$ cat src/rtl/hnf_rxreq_mc.sv
// hnf_rxreq_mc: multi-channel CHI RXREQ ingress for the HN-F.
// Each of NUM_CH links has its own L-credit counter and flit FIFO.
// The links are merged by a round-robin arbiter onto one valid/ready
// port towards POCQ allocation. The arbiter keeps its grant while the
// offered flit is stalled.
// Optional feature macro: HNF_RXREQ_LCRD_RETURN_EN. When it is defined,
// a credited flit with opcode 7'h00 (ReqLCrdReturn) only hands its
// credit back and is not buffered.
module hnf_rxreq_mc #(
  parameter int NUM_CH     = 2,
  parameter int FLIT_W     = 128,
  parameter int DEPTH      = 8,
  parameter int CRD_MAX    = 4,
  parameter int OPCODE_LSB = 25
) (
  input  logic                                            clock,
  input  logic                                            reset,
  input  logic [NUM_CH*FLIT_W-1:0]                        rxreqflit,
  input  logic [NUM_CH-1:0]                               rxreqflitv,
  input  logic [NUM_CH-1:0]                               rxreqflitpend,
  output logic [NUM_CH-1:0]                               rxreqlcrdv,
  output logic                                            pocq_req_valid,
  output logic [FLIT_W-1:0]                               pocq_req_flit,
  output logic [((NUM_CH > 1) ? $clog2(NUM_CH) : 1)-1:0]  pocq_req_ch,
  input  logic                                            pocq_req_ready,
  output logic [NUM_CH-1:0]                               rxreq_err
);

  localparam int CH_W  = (NUM_CH > 1) ? $clog2(NUM_CH) : 1;
  localparam int PTR_W = $clog2(DEPTH);
  localparam int CNT_W = $clog2(DEPTH + 1);

  localparam logic [CNT_W:0]   DEPTH_V   = (CNT_W + 1)'(DEPTH);
  localparam logic [CNT_W-1:0] CRD_MAX_V = CNT_W'(CRD_MAX);
  localparam logic [CH_W:0]    NUM_CH_V  = (CH_W + 1)'(NUM_CH);
  localparam logic [CH_W-1:0]  LAST_CH   = CH_W'(NUM_CH - 1);

  logic [CNT_W-1:0]  crd_q  [NUM_CH];
  logic [CNT_W-1:0]  cnt_q  [NUM_CH];
  logic [CNT_W-1:0]  crd_n  [NUM_CH];
  logic [CNT_W-1:0]  cnt_n  [NUM_CH];
  logic [PTR_W-1:0]  wptr_q [NUM_CH];
  logic [PTR_W-1:0]  rptr_q [NUM_CH];
  logic [FLIT_W-1:0] mem_q  [NUM_CH][DEPTH];

  logic [NUM_CH-1:0] accept;
  logic [NUM_CH-1:0] drop;
  logic [NUM_CH-1:0] write;
  logic [NUM_CH-1:0] pop;
  logic [NUM_CH-1:0] grant;
  logic [NUM_CH-1:0] nonempty;

  logic [CH_W-1:0]   rr_ptr;
  logic [CH_W-1:0]   lock_ch;
  logic              lock_v;
  logic [CH_W-1:0]   win;
  logic              found;
  logic [CH_W:0]     cand;
  logic              handshake;

  // The pending hint carries no information this block needs.
  logic unused_pend;
  assign unused_pend = ^rxreqflitpend;

  // Per-channel occupancy flags feed the arbiter and the output valid.
  always_comb begin
    for (int i = 0; i < NUM_CH; i++) begin
      nonempty[i] = (cnt_q[i] != '0);
    end
  end

  assign pocq_req_valid = |nonempty;
  assign handshake      = pocq_req_valid && pocq_req_ready;

  // Round-robin pick from rr_ptr upwards, or the held grant while stalled.
  always_comb begin
    win   = '0;
    found = 1'b0;
    cand  = '0;
    if (lock_v) begin
      win   = lock_ch;
      found = 1'b1;
    end else begin
      for (int k = 0; k < NUM_CH; k++) begin
        cand = {1'b0, rr_ptr} + (CH_W + 1)'(k);
        if (cand >= NUM_CH_V) begin
          cand = cand - NUM_CH_V;
        end
        if (!found && nonempty[cand[CH_W-1:0]]) begin
          win   = cand[CH_W-1:0];
          found = 1'b1;
        end
      end
    end
  end

  // Present the head of the winning FIFO, zeros when nothing is offered.
  always_comb begin
    pocq_req_flit = '0;
    pocq_req_ch   = '0;
    if (pocq_req_valid) begin
      pocq_req_flit = mem_q[win][rptr_q[win]];
      pocq_req_ch   = win;
    end
  end

  // Next credit/occupancy values with net arithmetic, plus the grant decision.
  always_comb begin
    for (int i = 0; i < NUM_CH; i++) begin
      accept[i] = rxreqflitv[i] && (crd_q[i] != '0);
      drop[i]   = rxreqflitv[i] && (crd_q[i] == '0);
`ifdef HNF_RXREQ_LCRD_RETURN_EN
      write[i]  = accept[i] && (rxreqflit[i*FLIT_W + OPCODE_LSB +: 7] != 7'h00);
`else
      write[i]  = accept[i];
`endif
      pop[i]    = handshake && (win == CH_W'(i));
      crd_n[i]  = crd_q[i] - CNT_W'(accept[i]);
      cnt_n[i]  = cnt_q[i] + CNT_W'(write[i]) - CNT_W'(pop[i]);
      grant[i]  = (crd_n[i] < CRD_MAX_V) &&
                  (({1'b0, crd_n[i]} + {1'b0, cnt_n[i]}) < DEPTH_V);
    end
  end

  // Credit counters, occupancy, FIFO pointers, grants and sticky errors.
  always_ff @(posedge clock or posedge reset) begin
    if (reset) begin
      for (int i = 0; i < NUM_CH; i++) begin
        crd_q[i]  <= '0;
        cnt_q[i]  <= '0;
        wptr_q[i] <= '0;
        rptr_q[i] <= '0;
      end
      rxreqlcrdv <= '0;
      rxreq_err  <= '0;
    end else begin
      for (int i = 0; i < NUM_CH; i++) begin
        crd_q[i] <= crd_n[i] + CNT_W'(grant[i]);
        cnt_q[i] <= cnt_n[i];
        if (write[i]) begin
          wptr_q[i] <= wptr_q[i] + PTR_W'(1);
        end
        if (pop[i]) begin
          rptr_q[i] <= rptr_q[i] + PTR_W'(1);
        end
        if (drop[i]) begin
          rxreq_err[i] <= 1'b1;
        end
        rxreqlcrdv[i] <= grant[i];
      end
    end
  end

  // Flit storage; contents need no reset because occupancy gates every read.
  always_ff @(posedge clock) begin
    for (int i = 0; i < NUM_CH; i++) begin
      if (write[i]) begin
        mem_q[i][wptr_q[i]] <= rxreqflit[i*FLIT_W +: FLIT_W];
      end
    end
  end

  // Advance round-robin on a handshake; hold the grant across a stall.
  always_ff @(posedge clock or posedge reset) begin
    if (reset) begin
      rr_ptr  <= '0;
      lock_v  <= 1'b0;
      lock_ch <= '0;
    end else begin
      if (handshake) begin
        rr_ptr <= (win == LAST_CH) ? '0 : win + CH_W'(1);
      end
      if (pocq_req_valid && !pocq_req_ready) begin
        lock_v  <= 1'b1;
        lock_ch <= win;
      end else begin
        lock_v  <= 1'b0;
      end
    end
  end

endmodule
$ cat config.mk
export PLATFORM = ihp-sg13g2
export DESIGN_NAME = hnf_rxreq_mc
export DESIGN_NICKNAME = d
export VERILOG_FILES = /design/src/rtl/hnf_rxreq_mc.sv
export SDC_FILE = /design/constraint.sdc
export NUM_CORES = 2
export LEC_CHECK = 0
export ABC_CLOCK_PERIOD_IN_PS = 6300
export BUFFER_PORTS_ARGS = -buffer_cell sg13g2_buf_4
export CORE_AREA = 22 22 614 617
export DETAILED_ROUTE_END_ITERATION = 6
export DIE_AREA = 0 0 636 639
export GPL_ROUTABILITY_DRIVEN = 0
export PLACE_DENSITY = 0.69
export SETUP_SLACK_MARGIN = 0.3
export SYNTH_ARGS = -nofsm -noshare
export SYNTH_HDL_FRONTEND = slang
export SYNTH_SLANG_ARGS = --single-unit
$ cat constraint.sdc
create_clock -name clock -period 6.3 [get_ports clock]
set_clock_uncertainty 0.1 [all_clocks]
set_input_delay 1.575 -clock clock [delete_from_list [all_inputs] [get_ports clock]]
set_output_delay 1.575 -clock clock [all_outputs]
set_load 0.01 [all_outputs]
# After elaboration in Yosys (flattened, before gate mapping)
# Memories as Yosys holds them, arrays and structs flattened.
# Index checks and enable logic that the tools add are counted.
dict set report op_classes {
  add_sub_neg 18
  mul 0
  n_div 0
  magnitude_cmp 14
  eq_ne 0
  shifts 0
  n_mux 31
  n_bitwise 5
  n_reduce_logical 22
}
# operator n
set op_table {}
lappend op_table {{$mux W1024} 2}
lappend op_table {{$demux W128 S3} 2}
lappend op_table {{$mux W128} 5}
lappend op_table {{$bmux W128 S3} 1}
lappend op_table {{$mux W1} 18}
lappend op_table {{$add A4 B1 Y4} 4}
lappend op_table {{$reduce_bool A4 Y1} 4}
lappend op_table {{$sub A4 B1 Y4} 4}
lappend op_table {{$logic_and A1 B1 Y1} 13}
lappend op_table {{$add A3 B1 Y3 const B} 4}
lappend op_table {{$ge A4 B4 Y1 const B} 3}
lappend op_table {{$not A3 Y4} 3}
lappend op_table {{$add A4 B4 Y5} 2}
lappend op_table {{$lt A5 B4 Y1 const B} 2}
lappend op_table {{$mux W3} 3}
lappend op_table {{$logic_not A4 Y1} 2}
lappend op_table {{$lt A4 B1 Y1 const B} 2}
lappend op_table {{$lt A4 B3 Y1 const B} 2}
lappend op_table {{$ge A2 B2 Y1 const B} 2}
lappend op_table {{$lt A1 B2 Y1 const B} 2}
lappend op_table {{$add A1 B1 Y2 const B} 1}
lappend op_table {{$ge A1 B2 Y1 const B} 1}
lappend op_table {{$logic_not A1 Y1} 2}
lappend op_table {{$not A1 Y2} 1}
lappend op_table {{other kinds (4)} 5}
dict set report totals {
  reg_bits 35
  latch_bits 0
  ramBits 2048
  rom_bits 0
  elab_cells 105
  memories 1
}
# memory words word_bits read_ports rd_clocked_by_memory_dff wr line_no
set memory_table {}
lappend memory_table {mem_q 2 1024 1 0 2 44} ;# logic [FLIT_W-1:0] mem_q [NUM_CH][DEPTH];

# Depth between registers and ports, before layout
dict set report depth {
  word_depth 20
  mapped_depth 17
  mapped_depth_nobuf 9
}

# Least setup slack after synthesis
# Ideal clock, no wire load.
dict set report synth_timing {
  path_kind {flip-flop to output port}
  from {reg cnt_q[1] in the netlist's numbering}
  to {out pocq_req_flit[67]}
  arrival_time_ns 1.811
  required_ns 4.625
  slack_ns 2.814
  stages_incl_launch_ff 17
  cell_sequence {dfrbpq_1 > buf_4 > or4_1 > buf_2 > o21ai_1 > buf_4 > o21ai_1 > buf_4 > and2_2 > a21o_2 > buf_8 > buf_16 > buf_16 > buf_16 > mux4_1 > a21oi_1 > a221oi_1}
}
dict set report synth_between {
  elab_chain_cells 18
  elab_cells_between_ends 23
  cone_classes {mux (16); bitwise (2); reduce/logical (4); memory (1)}
}
# element line_no
set synth_lines {}
lappend synth_lines {{start: declaration} 39} ;# logic [CNT_W-1:0] cnt_q [NUM_CH];
lappend synth_lines {{start signal: indexed assignment} 139} ;# cnt_q[i] <= cnt_n[i];
lappend synth_lines {{$reduce_bool A4 Y1 (*)} 68} ;# nonempty[i] = (cnt_q[i] != '0);
lappend synth_lines {{$mux W1 (implied by the code) (2 in a row)} 89} ;# if (!found && nonempty[cand[CH_W-1:0]]) begin
lappend synth_lines {{$mux W1} 89}
lappend synth_lines {{$mux W1} 80} ;# if (lock_v) begin
lappend synth_lines {{$logic_not A1 Y1} 89}
lappend synth_lines {{$logic_and A1 B1 Y1} 89}
lappend synth_lines {{$mux W1} 89}
lappend synth_lines {{$mux W1} 80}
lappend synth_lines {{$not A1 Y2 (implied by the code)} 102} ;# pocq_req_flit = mem_q[win][rptr_q[win]];
lappend synth_lines {{$mux W3 (implied by the code) (3 in a row)} 102}
lappend synth_lines {{$not A3 Y4 (implied by the code)} 102}
lappend synth_lines {{$bmux W128 S3} 102}
lappend synth_lines {{$mux W128 (implied by the code) (2 in a row)} 102}
lappend synth_lines {{$mux W128 (*)} 101} ;# if (pocq_req_valid) begin
lappend synth_lines {{end: declaration} 23} ;# output logic [FLIT_W-1:0] pocq_req_flit,
# Mark *: on every way between the ends. The rest lies on a longest branch, timed or not. The select of a mux whose other input is x is not followed.

# Final worst setup path
dict set report layout_timing {
  from {reg cnt_q[6] in the netlist's numbering}
  to {out pocq_req_flit[86]}
}
# The elaborated chain is that of the path after synthesis.

==> results by group <==
Worst setup path
  • R2R Path Start: crd_q[5]$_DFF_PP0_
  • Worst Path Required: 4.62 ns
  • FF-to-FF End: mem_q[0][833]$_DFFE_PP_
  • CP max FO: 8
  • Critical path type: reg -> out
  • R2R depth: 8
  • Startpoint Class: flop
  • Crit end category: output port
  • Worst R2R Setup Slack: 3.18 ns
  • WP data arrival: 3.87 ns

Hold path
  • Worst Hold Launch: rxreq_err[0]$_DFFE_PP0P_
  • Worst hold stages: 1
  • Hold path endpoint: rxreq_err[0]$_DFFE_PP0P_
  • HP Class: reg -> reg

Layout
  • Layout Area Growth over Synthesis: 20.1%
  • Layout fillers: 16.2k
  • Post-layout net count: just over 9k
  • Most common cell after layout, fill and taps aside: mux2_1
  • Design area: 209,000 um^2
  • Commonest cells after routing, fill and taps aside: 2,096 x mux2_1, 2,083 x dfrbpq_1, 2,048 x tiehi
  • Layout cell share with drive strength beyond 1: under 10%

STA
  • Pins over their fanout limit: 1
  • Min Clock Period, post-route: roughly 5.5 ns
  • Fmax: between 150 and 200 MHz
  • Setup violations, final: 0
  • Final Max Slew Viols: 0
  • Setup TNS: 0 ns
  • Max-slew headroom: 43.4%
  • RSZ-0062 raised after global routing: no
  • Worst Tran Pin Value: about 1.4 ns
  • Fin crit share: 88.0%
  • Final hold viol count: 0

Route
  • Initial drt markers: 2,576
  • DRC: 0
  • Drt wl/cell: between 40 and 50 um
  • Detailed Routing Iterations Pass 1: 4
  • Post-route ant nets: 0
  • Vias per std cell: 6.19
  • Vias post-DR: 55.3k
  • Routed Wire Length: 361,000 um

Yosys
  • Cell variety after synth: 36
  • Post-synthesis mux area share: 33.0%
  • Syn_area_per_cell: around 28 um^2
  • Main synth FF type: dfrbpq_1
  • Simple-Gate Fraction of Synth Area: 1.57%
  • Mapped Area: 174,000 um^2
  • Synth Register Bits: 2,083
  • Cells after Synth: 6,205
  • Main combinational cell family by area after synthesis: multiplexers
  • Xor/xnor cell area share of the yosys netlist: 0.175%
  • Synth Warn #: 1
  • Seq/Total Area, Yosys: 58.5%
  • Complex-gate fraction of the synthesized area: 2.67%

Power and ir drop
  • Leak: 10,600 nW
  • Maximum VDD drop: 0.00706 V
  • Power per cell area: 293 nW/um^2
  • Tot Pwr: 0.0614 W

Die
  • DIE AREA: 406,000 um^2
  • Core outline area: 351,000 um^2
  • Num rows: 157
  • Ports: 397
  • Initial Util: 49.6%
  • Die width: around 640 um
  • Die Ht: about 640 um
  • Well Taps: 0

Flow run
  • Max Cap Viol: 0

Global route
  • First-pass GRT wire length: 521,000 um
  • Pin count of the biggest net entering global routing: 17
  • Gr usage total: 11.2%
  • Total gr overflow: 0
  • Initial antenna violation count: 7
  • Vias in the first global route: between 60k and 70k

Placed design
  • Post-DP HPWL: 278,000 um
  • DP Area: 193,000 um^2
  • Port-buffer cells: slightly below 400

Status
  • Failing checks: fanout limit
  • Status: finished, violations left

Clock tree
  • Root Buffer: buf_16
  • H-tree levels: 6
  • Hold-fix buffers, CTS: 0
  • Num CTS Buffers: 342
  • Clk pin slew, worst setup/hold paths: 0.02 ns
  • Sink Count: 2,083
  • Clock Latency Late Sink: around 0.46 ns
  • TritonCTS clock tree: built
  • CTS Buffer Depth: 4
[flip-flops by register name, indices dropped and copies added, names as in the netlist]
register / count
lock_v: 1
mem_q: 2048
rxreqlcrdv: 2
rr_ptr: 1
rptr_q: 6
cnt_q: 8
wptr_q: 6
rxreq_err: 2
lock_ch: 1
crd_q: 8
[power breakdown]
group          switching (W)  total (W)  internal (W)
logic                0.00857     0.0198        0.0112
clock network        0.00412     0.0124       0.00826
registers            0.00229     0.0293        0.0270
total                 0.0150     0.0614        0.0464
[worst max path at each step]
stage               depth (start not counted)            endpoint                from
finish                                     17   pocq_req_flit[86]  cnt_q[6]$_DFF_PP0_
global route                               16   pocq_req_flit[12]  cnt_q[6]$_DFF_PP0_
CTS                                        15   pocq_req_flit[87]  cnt_q[6]$_DFF_PP0_
detailed placement                         13  pocq_req_flit[102]  cnt_q[6]$_DFF_PP0_
global placement                           15   pocq_req_flit[98]  cnt_q[6]$_DFF_PP0_
floorplan                                  16   pocq_req_flit[67]  cnt_q[1]$_DFF_PP0_
[routing by layer]
metal | share of wire, % | routed length [um] | vias to the layer above | track usage, %
Metal1 | - | - | 28600 | -
Metal2 | 52 | 186000 | 26200 | 25.8
Metal3 | 47 | 171000 | 554 | 19.3
Metal4 | 1.3 | 4520 | 12 | 0.148
Metal5 | 0.021 | 75 | - | 0
[cell type report]
| type | instances | area, um^2 | share of cell area [%] |
|---|---|---|---|
| flip-flops and latches | 2083 | 102000 | 48.7 |
| inverters | 18 | 98.0 | 0.0468 |
| clock inverters | 1 | 7.26 | 0.00347 |
| diodes | 3 | 16.3 | 0.00780 |
| repair buffers | 1097 | 11000 | 5.24 |
| clock buffers | 358 | 16200 | 7.74 |
| multi-input cells | 3331 | 65200 | 31.1 |
| tie cells | 2048 | 14900 | 7.10 |
[worst max-delay path: stages (launching register included)]
cell and delay (ns):
dfrbpq_1 0.23, nor4_2 0.15, buf_1 0.29, o21ai_1 0.15, buf_1 0.11, o21ai_1 0.10, buf_2 0.12, and2_2 0.12
a21o_2 0.17, buf_2 0.24, buf_2 0.22, buf_1 0.36, buf_1 0.30, mux4_1 0.29, mux2_1 0.12, nor2_1 0.21
a221oi_1 0.10, buf_4 0.11
[synth_stat cells, types with 23 or more instances]
cell type	count	area, um^2
nor2b_1	49	445
nor2_1	69	501
a21oi_1	140	1270
buf_1	595	4320
nand2_1	23	167
dfrbpq_1	2083	102000
buf_2	105	953
mux2_1	2096	38000
a221oi_1	136	1970
buf_4	23	334
buf_8	39	920
a21o_1	90	1140
o21ai_1	25	227
mux4_1	510	19400
nor3_1	95	862
[kinds of logic after synthesis]
logic type,count (synthesis)
compound gates,395
other cells,1
flops,2083
xor+xnor,21
mux,2606
buf+inv,790
simple gates,309
[through the flow]
stage | hold slack, ns | setup WS (ns) | instances | utilization, %
2_1_floorplan | 0.185 | 2.81 | 8252 | -
3_3_place_gp | 0.179 | 0.857 | 8573 | 55.0
3_5_place_dp | 0.184 | 0.790 | 8573 | 55.0
4_1_cts | 0.193 | 0.448 | 8934 | 59.6
5_1_grt | 0.204 | 0.306 | 8937 | 59.6
6_report | 0.190 | 0.753 | 8939 | 59.6
[repair_timing]
| item | 4_1_cts | 5_1_grt |
|---|---|---|
| resized for setup | 7 | 2 |
| pin swaps | 2 | 1 |
| setup endpoints to repair | 38 | 18 |
| setup buffers | 2 | 2 |
(Power assumes the default switching activity.)
